[config.mk]
export PLATFORM = asap7
export DESIGN_NAME = fifo_ctrl_flat
export DESIGN_NICKNAME = d
export VERILOG_FILES = /design/src/rtl/fifo_pkg.sv /design/src/rtl/fifo_ctrl_if.sv /design/src/rtl/fifo_ctrl_wrap_ctr.sv /design/src/rtl/fifo_ctrl.sv /design/src/flat_wrapper.sv
export SDC_FILE = /design/constraint.sdc
export NUM_CORES = 1
export LEC_CHECK = 0
export BUFFER_PORTS_ARGS = -buffer_cell BUFx2_ASAP7_75t_R
export CAP_MARGIN = 5
export CORE_MARGIN = 2.5
export CORE_UTILIZATION = 45
export CORNER = BC
export CTS_CLUSTER_DIAMETER = 40
export CTS_CLUSTER_SIZE = 16
export DETAILED_ROUTE_END_ITERATION = 16
export HOLD_SLACK_MARGIN = 5.0
export PLACE_DENSITY = 0.75
export SYNTH_ARGS = -nofsm -noshare
export SYNTH_HDL_FRONTEND = slang
export SYNTH_HIERARCHICAL = 1
export SYNTH_MINIMUM_KEEP_SIZE = 0
export SYNTH_SLANG_ARGS = --single-unit
[constraint.sdc]
# times in ps, capacitances in fF
create_clock -name clk -period 270 [get_ports clk]
set_clock_uncertainty 20 [all_clocks]
set_input_delay 40.5 -clock clk [delete_from_list [all_inputs] [get_ports clk]]
set_output_delay 40.5 -clock clk [all_outputs]
set_load 2 [all_outputs]
[src/rtl/fifo_pkg.sv]
// fifo_pkg: shared constants, width helpers and pointer type for the
// register-bank FIFO controller, its storage bank and the testbench.
//   DEPTH_DEFAULT : default number of storage entries
//   ptr_w()/cnt_w(): pointer / occupancy widths for a given depth
//   ptr_t         : pointer type sized for DEPTH_DEFAULT
package fifo_pkg;

  localparam int DEPTH_DEFAULT = 8;

  // A depth-1 FIFO would give $clog2 = 0, so pointers keep at least one bit.
  function automatic int ptr_w(input int depth);
    return (depth > 1) ? $clog2(depth) : 1;
  endfunction

  // Occupancy must represent 0..depth inclusive.
  function automatic int cnt_w(input int depth);
    return $clog2(depth + 1);
  endfunction

  localparam int PTR_W = ptr_w(DEPTH_DEFAULT);
  localparam int CNT_W = cnt_w(DEPTH_DEFAULT);

  typedef logic [PTR_W-1:0] ptr_t;

endpackage

[src/rtl/fifo_ctrl_if.sv]
// fifo_ctrl_if: push/pop handshake, storage-bank controls and status of the
// FIFO controller.
//   master : producer/consumer side (drives push, pop; observes the rest)
//   slave  : fifo_ctrl side (observes push, pop; drives the rest)
// Optional macro FIFO_CTRL_ERR_FLAGS_EN adds the sticky overflow/underflow
// flags.
interface fifo_ctrl_if import fifo_pkg::*; #(
  parameter int DEPTH = DEPTH_DEFAULT
) ();

  logic                      push;
  logic                      pop;
  logic [DEPTH-1:0]          wr_en;
  logic [ptr_w(DEPTH)-1:0]   rd_sel;
  logic                      push_ok;
  logic                      pop_ok;
  logic                      full;
  logic                      empty;
  logic                      almost_full;
  logic [cnt_w(DEPTH)-1:0]   count;
`ifdef FIFO_CTRL_ERR_FLAGS_EN
  logic                      overflow;
  logic                      underflow;
`endif

  modport master (
    output push, pop,
    input  wr_en, rd_sel, push_ok, pop_ok, full, empty, almost_full, count
`ifdef FIFO_CTRL_ERR_FLAGS_EN
    , input overflow, underflow
`endif
  );

  modport slave (
    input  push, pop,
    output wr_en, rd_sel, push_ok, pop_ok, full, empty, almost_full, count
`ifdef FIFO_CTRL_ERR_FLAGS_EN
    , output overflow, underflow
`endif
  );

endinterface

[src/rtl/fifo_ctrl_wrap_ctr.sv]
// wrap_ctr: pointer counter that advances on inc and wraps from MAX to 0.
//   clk   : clock
//   rst_  : synchronous active-high reset (value -> 0)
//   inc   : advance enable
//   value : current pointer value
module wrap_ctr #(
  parameter int MAX = 7,
  parameter int W   = 3
) (
  input  logic         clk,
  input  logic         rst_,
  input  logic         inc,
  output logic [W-1:0] value
);

  logic [W-1:0] value_reg;
  logic [W-1:0] value_next;

  // Explicit compare against MAX so non-power-of-two depths wrap correctly.
  always_comb begin
    value_next = value_reg;
    if (inc) begin
      value_next = (value_reg == W'(MAX)) ? '0 : value_reg + W'(1);
    end
  end

  always_ff @(posedge clk) begin
    if (rst_) value_reg <= '0;
    else      value_reg <= value_next;
  end

  assign value = value_reg;

endmodule

[src/rtl/fifo_ctrl.sv]
// fifo_ctrl: sequencing and status for a register-bank FIFO of DEPTH entries.
//   clk  : clock, all state changes on rising edge
//   rst_ : synchronous active-high reset, priority over push/pop
//   bus  : fifo_ctrl_if.slave (push/pop in; wr_en, rd_sel, push_ok, pop_ok,
//          full, empty, almost_full, count out)
// Optional macro FIFO_CTRL_ERR_FLAGS_EN adds sticky overflow/underflow flags.
module fifo_ctrl import fifo_pkg::*; #(
  parameter int DEPTH    = DEPTH_DEFAULT,
  parameter int AF_LEVEL = DEPTH - 1
) (
  input  logic        clk,
  input  logic        rst_,
  fifo_ctrl_if.slave  bus
);

  localparam int PW = ptr_w(DEPTH);
  localparam int CW = cnt_w(DEPTH);

  logic [PW-1:0] wr_ptr;
  logic [PW-1:0] rd_ptr;
  logic [CW-1:0] count_reg;
  logic [CW-1:0] count_next;
  logic          full_int;
  logic          empty_int;
  logic          push_ok;
  logic          pop_ok;

  assign full_int  = (count_reg == CW'(DEPTH));
  assign empty_int = (count_reg == '0);

  // A pop frees a slot in the same cycle, so push is accepted at full when
  // paired with a pop. At empty the pop is refused, so the push stands alone.
  // Reset masks both so the storage bank is never written during reset.
  assign pop_ok  = ~rst_ & bus.pop & ~empty_int;
  assign push_ok = ~rst_ & bus.push & (~full_int | bus.pop);

  always_comb begin
    count_next = count_reg;
    case ({push_ok, pop_ok})
      2'b10:   count_next = count_reg + CW'(1);
      2'b01:   count_next = count_reg - CW'(1);
      default: count_next = count_reg;
    endcase
  end

  always_ff @(posedge clk) begin
    if (rst_) count_reg <= '0;
    else      count_reg <= count_next;
  end

  wrap_ctr #(.MAX(DEPTH - 1), .W(PW)) u_wr_ptr (
    .clk   (clk),
    .rst_  (rst_),
    .inc   (push_ok),
    .value (wr_ptr)
  );

  wrap_ctr #(.MAX(DEPTH - 1), .W(PW)) u_rd_ptr (
    .clk   (clk),
    .rst_  (rst_),
    .inc   (pop_ok),
    .value (rd_ptr)
  );

  // One-hot write enable: the entry at wr_ptr captures data on the same edge
  // that advances wr_ptr.
  for (genvar gi = 0; gi < DEPTH; gi++) begin : g_wr_en
    assign bus.wr_en[gi] = push_ok & (wr_ptr == PW'(gi));
  end

  assign bus.push_ok     = push_ok;
  assign bus.pop_ok      = pop_ok;
  assign bus.rd_sel      = rd_ptr;
  assign bus.count       = count_reg;
  assign bus.full        = full_int;
  assign bus.empty       = empty_int;
  assign bus.almost_full = (count_reg >= CW'(AF_LEVEL));

`ifdef FIFO_CTRL_ERR_FLAGS_EN
  logic overflow_reg;
  logic underflow_reg;

  // Sticky until reset; a push paired with a pop at full is legal.
  always_ff @(posedge clk) begin
    if (rst_) begin
      overflow_reg  <= 1'b0;
      underflow_reg <= 1'b0;
    end else begin
      if (bus.push & full_int & ~bus.pop) overflow_reg  <= 1'b1;
      if (bus.pop & empty_int)            underflow_reg <= 1'b1;
    end
  end

  assign bus.overflow  = overflow_reg;
  assign bus.underflow = underflow_reg;
`endif

endmodule

[src/flat_wrapper.sv]
// flat-port wrapper written by rule: the top's interface ports become plain ports
module fifo_ctrl_flat import fifo_pkg::*;
#(
  parameter int DEPTH    = DEPTH_DEFAULT,
  parameter int AF_LEVEL = DEPTH - 1
)
  (clk, rst_, bus_push, bus_pop, bus_wr_en, bus_rd_sel, bus_push_ok, bus_pop_ok, bus_full, bus_empty, bus_almost_full, bus_count);
  fifo_ctrl_if #(.DEPTH(DEPTH)) bus_i ();
  input  logic clk;
  input  logic rst_;
  input wire logic [$bits(bus_i.push)-1:0] bus_push;
  input wire logic [$bits(bus_i.pop)-1:0] bus_pop;
  output wire logic [$bits(bus_i.wr_en)-1:0] bus_wr_en;
  output wire logic [$bits(bus_i.rd_sel)-1:0] bus_rd_sel;
  output wire logic [$bits(bus_i.push_ok)-1:0] bus_push_ok;
  output wire logic [$bits(bus_i.pop_ok)-1:0] bus_pop_ok;
  output wire logic [$bits(bus_i.full)-1:0] bus_full;
  output wire logic [$bits(bus_i.empty)-1:0] bus_empty;
  output wire logic [$bits(bus_i.almost_full)-1:0] bus_almost_full;
  output wire logic [$bits(bus_i.count)-1:0] bus_count;
  assign bus_i.push = bus_push;
  assign bus_i.pop = bus_pop;
  assign bus_wr_en = bus_i.wr_en;
  assign bus_rd_sel = bus_i.rd_sel;
  assign bus_push_ok = bus_i.push_ok;
  assign bus_pop_ok = bus_i.pop_ok;
  assign bus_full = bus_i.full;
  assign bus_empty = bus_i.empty;
  assign bus_almost_full = bus_i.almost_full;
  assign bus_count = bus_i.count;
  fifo_ctrl #(.DEPTH(DEPTH), .AF_LEVEL(AF_LEVEL)) u_core (.clk(clk), .rst_(rst_), .bus(bus_i));
endmodule
==> results of run 1 <==
## per-layer routing
metal	GRT usage, %	part of all wire [%]	vias up
M7	0	0	-
M6	0	0	0
M5	0.826	3.2	0
M4	2.74	13	15
M3	6.52	50	35
M2	5.15	33	448
M1	-	-	392
## logic make-up (layout without fill, tap and decap cells)
family	after synthesis	count (layout)
compound gates	15	15
xor+xnor	3	3
buf+inv	25	50
flops	10	10
simple gates	49	49
## how the worst max path moves through the flow
stage          cells after the start            to  slack, ps
5_1_grt                            5  bus_wr_en[2]         15
2_1_floorplan                      5  bus_wr_en[3]         76
3_5_place_dp                       6  bus_wr_en[2]         46
6_report                           5  bus_wr_en[2]         22
3_3_place_gp                       6  bus_wr_en[6]         48
4_1_cts                            5  bus_wr_en[2]         21
## report_power, final
group	switching, mW	internal, mW
clock network	0.0212	0.0238
registers	0.00533	0.0639
logic	0.0423	0.0393
total	0.0687	0.127
## stage by stage
stage	hold slack (ps)	utilization [%]	power, mW	instance area (um2)
2_1_floorplan	16.3	-	0.144	11.0
4_1_cts	14.0	61.0	0.197	13.7
6_report	14.7	61.0	0.196	13.7
5_1_grt	14.0	61.0	0.203	13.7
3_3_place_gp	34.7	59.1	0.152	13.3
3_5_place_dp	35.0	59.1	0.153	13.3
## worst max-delay path: cells and delay by family, from the launching register on
family / cells / cell delay, ps
buf+inv: 1 / 16
flops: 1 / 49
simple gates: 4 / 91
## repair_timing
action                    in CTS  in global routing
hold endpoints to repair       1                  0
setup buffers                  0                  0
hold buffers                   1                  0
## cell usage after synthesis
library cell  number  area share [%]
AND4x1             3             2.8
AND5x1             3             3.2
DFFHQNx1          10              26
AO21x1             4             3.2
AO21x2             2             1.8
NAND2x1            3             2.4
BUFx3              2             1.6
XNOR2x2            3             4.4
OR2x2              1            0.79
AND3x1            12             9.5
OA21x2             4             3.7
OR5x1              1             1.1
NAND3x1            1             1.5
OR4x1              4             3.7
AOI21x1            3             3.2
INVx1             15             5.9
BUFx2              1            0.66
BUFx6f             2             2.6
NOR2x1             6             4.8
AND2x2             9             7.1
OA211x2            2             2.1
OR3x1              6             4.8
INVx2              3             1.6
INVx3              2             1.3
## layout make-up
class,count,area (um2),area share (%)
clock buffer,4,0.335,2.44
multi-input combinational,67,6.60,48.0
tap,34,0.991,7.21
timing repair buffer,26,1.92,14.0
sequential,10,2.92,21.2
inverter,20,0.977,7.11
==> metrics.yaml, run 1 <==
setup_path:
  criticalPathCategory: "flop to output pin"
  start_kind: "flop"
  reg2regPathDepth: 6
  r2r_end: "u_core/u_wr_ptr/value[2]$_SDFFE_PP0P_"
  crit_chain: "NAND3x1 > OR3x1 > AND3x1 > AND3x1 > BUFx2"
  r2r_setup_slack_ps: 81
  crit_slowest_cell: "DFFHQNx1"
  crit_path_end_kind: "output pin"
  crit_arrival_ps: 187
  reg2reg_from: "u_core/bus.count[2]$_SDFFE_PP0P_"
  crit_fanout: 5
  cp.required_ps: 210
  startpoint: "u_core/bus.count[2]$_SDFFE_PP0P_"
  max_stage_delay_ps: 49
  path_common_cell: "AND3x1"
layout:
  fin_cells: 161
  final_common_cell: "BUFx2"
  drive_above_1_share_pct: 44.1
  nNetsFinal: 132
  antenna_cells: 0
  area_delta_synth_final_pct: 24.6
  most-common-layout-cells: "BUFx2 (27), INVx1 (15), AND3x1 (12)"
  largest_reg_flops: 4
  n_fill_cell: 143
timing:
  clock.fmax_mhz: 4030
  layout_min_cycle_time_ps: 248
  finalSetupTns_ps: 0
  grt_setup_unrepaired: "false"
  fin_crit_sh_pct: 91.8
  finalSetupViolations: 0
  slew_headroom_pct: 87.0
  slew_violations: 0
  fin_ws_ps: 22.1
  hold_viol_final: 0
  worst_slew_pin_slew_ps: 41.8
floorplan:
  rows: 17
  io_pins: 24
  die_y_um: 9.95
  start_util_pct: 48.9
  coreArea_um2: 22.6
  dieArea_um2: 99.0
  fp.dieW_um: 9.95
yosys:
  synth_cell_types: 24
  syn_area_um2: 11.0
  avgSynthCellArea_um2: 0.108
  synth_xor_xnor_area_share_pct: 4.36
  syn-num-nets: 106
  synth_simple_gate_area_share_pct: 41.5
  ys_warn_count: 35
  synth-seq-cells: 10
  synth_comb_area_leader: "simple AND/OR/NAND/NOR gates"
  netlist_instances: 102
  synth_compound_area_share_pct: 14.0
  synth-seq-area-share_pct: 26.4
  synthAdderAreaFrac_pct: 0
cts:
  cts_resized: 0
  cts_buffers: 3
  cts.htree.levels: 1
  root_buffer: "BUFx2"
  cts_sinks: 10
  cts_tree: "built"
  clkLatencyLatePin_ps: 30
  path_clk_slew_ps: 15
  clk_path_buf_depth: 2
worst_hold_path:
  holdPathEnd: "u_core/bus.count[3]$_SDFFE_PP0P_"
  hp-class: "input port to flop"
  min_path_cells: 3
  hp-start: "bus_pop"
power_and_ir_drop:
  cellLeakagePower_nw: 9.01
  max-vdd-ir-drop_mv: 3.96
  p_per_area_mw_per_mm2: 14200
placed_design:
  hpwlAfterDp_um: 209
  place_ws_ps: 46.1
  port_buffers: 23
  gp_congestion: 0.474
  numPlacedInstances: 156
global_routing:
  grt_pass1_wl_um: 394
  grt_usage_pct: 3.12
  grt_max_degree: 13
  globalRouteOverflowTotal: 0
  grt_pass1_vias: 898
drt:
  drc: 0
  route.m3.wl_um: 126
  dr.pass1.iters: 2
  vias_per_cell: 5.53
  wl_m2_um: 82
  drt_wl_total_um: 250
  drt_iter0_markers: 27
  dr_wl_m4_um: 32
  vias: 890
  routedWlPerCell_um: 1.55
  detail-route-antenna-nets: 0
job:
  max_cap_viol_count: 0
status:
  status: "completed"
No activity file was read; power rests on OpenSTA's default activity.
==> run 2: changes to the inputs <==
SYNTH_HIERARCHICAL = not set   (was 1)
SYNTH_MINIMUM_KEEP_SIZE = not set   (was 0)
==> metrics.yaml, run 2 <==
layout:
  final_common_cell: "BUFx2"
  nNetsFinal: 132
  drive_above_1_share_pct: 45.2
  area_delta_synth_final_pct: 26.1
  antenna_cells: 0
  post-route-util_pct: 60.3
  most-common-layout-cells: "BUFx2 (26), INVx1 (16), AND3x1 (12)"
  largest_reg_flops: 4
drt:
  dr_wl_m4_um: 32
  dr.pass1.iters: 2
  drc: 0
  routedWlPerCell_um: 1.58
  vias: 931
  drt_wl_total_um: 256
  detail-route-antenna-nets: 0
  wl_m2_um: 94
  drt_iter0_markers: 38
  vias_per_cell: 5.75
  route.m3.wl_um: 114
yosys:
  syn_area_um2: 11.7
  syn-num-nets: 102
  synth-seq-cells: 10
  async_flop_share_pct: 0
  ys.flop_type: "DFFHQNx1"
  synth.top_cells.by_count: "INVx1 (16), AND3x1 (12), DFFHQNx1 (10)"
  yosysMostFrequentCell: "INVx1"
  netlist_instances: 97
  synth_top_area_share_pct: 25.0
  avgSynthCellArea_um2: 0.120
  yosysTopAreaCell: "DFFHQNx1"
  synth_cell_types: 32
  yosys-top-cells-area: "DFFHQNx1 (25%), AND3x1 (9.0%), OR5x1 (7.0%), INVx1 (6.0%), AND2x2 (5.2%)"
  synth-seq-area-share_pct: 25.0
  ys_warn_count: 1
setup_path:
  start_kind: "flop"
  criticalPathCategory: "flop to output pin"
  crit_arrival_ps: 197
  crit_fanout: 6
  crit_path_end_kind: "output pin"
  cp.required_ps: 210
global_routing:
  grt_max_degree: 17
  grt_pass1_vias: 889
  grt_pass1_wl_um: 393
  globalRouteOverflowTotal: 0
  grt_usage_pct: 2.98
floorplan:
  start_util_pct: 47.9
  io_pins: 24
  dieArea_um2: 102
  rows: 18
  die_y_um: 10.1
  fp.dieW_um: 10.1
  coreArea_um2: 24.4
status:
  status: "completed"
timing:
  hold_viol_final: 0
  finalSetupViolations: 0
  fin_crit_sh_pct: 95.4
  layout_min_cycle_time_ps: 258
  slew_violations: 0
  worst_slew_pin_slew_ps: 55.9
  grt_setup_unrepaired: "false"
  clock.fmax_mhz: 3880
  finalSetupTns_ps: 0
  slew_headroom_pct: 82.5
placed_design:
  hpwlAfterDp_um: 220
  port_buffers: 23
  gp_congestion: 0.463
power_and_ir_drop:
  max-vdd-ir-drop_mv: 4.11
  cellLeakagePower_nw: 9.82
  p_per_area_mw_per_mm2: 11000
cts:
  clk_path_buf_depth: 2
  root_buffer: "BUFx2"
  path_clk_slew_ps: 15
  clkLatencyLatePin_ps: 29
  cts_buffers: 3
  cts.htree.levels: 1
  cts_resized: 0
  post-cts-setup-buffers: 0
  cts_hold_buf: 0
  cts_sinks: 10
  cts_tree: "built"
job:
  max_cap_viol_count: 0
worst_hold_path:
  hp-class: "input port to flop"
[run 2: metal layers]
layer  up-vias  global-route usage [%]  share of wire, %
M1         396                       -                 -
M6           0                       0                 0
M4          13                    2.04                13
M3          59                    5.88                45
M5           0                    1.05               5.1
M7           -                       0                 0
M2         463                    5.63                37
[run 2: final timing paths]
kind,cells after the start,to,slack (ps),from
min,2,u_core.bus.count[3]$_SDFFE_PP0P_,6,bus_pop
max,7,bus_wr_en[4],12,u_core.bus.count[2]$_SDFFE_PP0P_
min reg2reg,2,u_core.u_rd_ptr.value[1]$_SDFFE_PP0P_,28,u_core.u_rd_ptr.value[1]$_SDFFE_PP0P_
max reg2reg,8,u_core.bus.count[2]$_SDFFE_PP0P_,31,u_core.bus.count[2]$_SDFFE_PP0P_
[run 2: logic make-up after synthesis]
group | synth area share, %
simple gates | 43.2
flops | 25.0
fa+ha+maj | 1.75
xor+xnor | 1.50
buf+inv | 12.6
compound gates | 16.0
[run 2: layout make-up]
class,count,area [um2]
fill,157,9.68
tap,36,1.05
timing repair buffer,30,2.29
clock buffer,4,0.335
inverter,18,0.846
sequential,10,2.92
multi-input combinational,64,7.29
[run 2: power breakdown]
group	switching, mW	internal [mW]
Clock	0.0205	0.0238
Sequential	0.00209	0.0599
Combinational	0.0302	0.0253
[run 2: metrics by stage]
stage               worst slack, ps  power [mW]  hold slack [ps]  instances  cell area, um2
floorplan                      11.4       0.111             20.4         97            11.7
global placement               27.0       0.119             27.3        158            14.4
detailed placement             23.3       0.120             27.8        158            14.4
CTS                            11.1       0.163             5.40        162            14.7
global route                   5.93       0.167             6.33        162            14.7
finish                         12.4       0.162             5.75        162            14.7
[run 2: critical path, stage by stage, from the launching register on]
cell and delay [ps]:
DFFHQNx1 39, BUFx3 20, AND3x4 24, AO211x2 23
INVx4 9, AND2x4 17, AND3x1 17, BUFx2 15
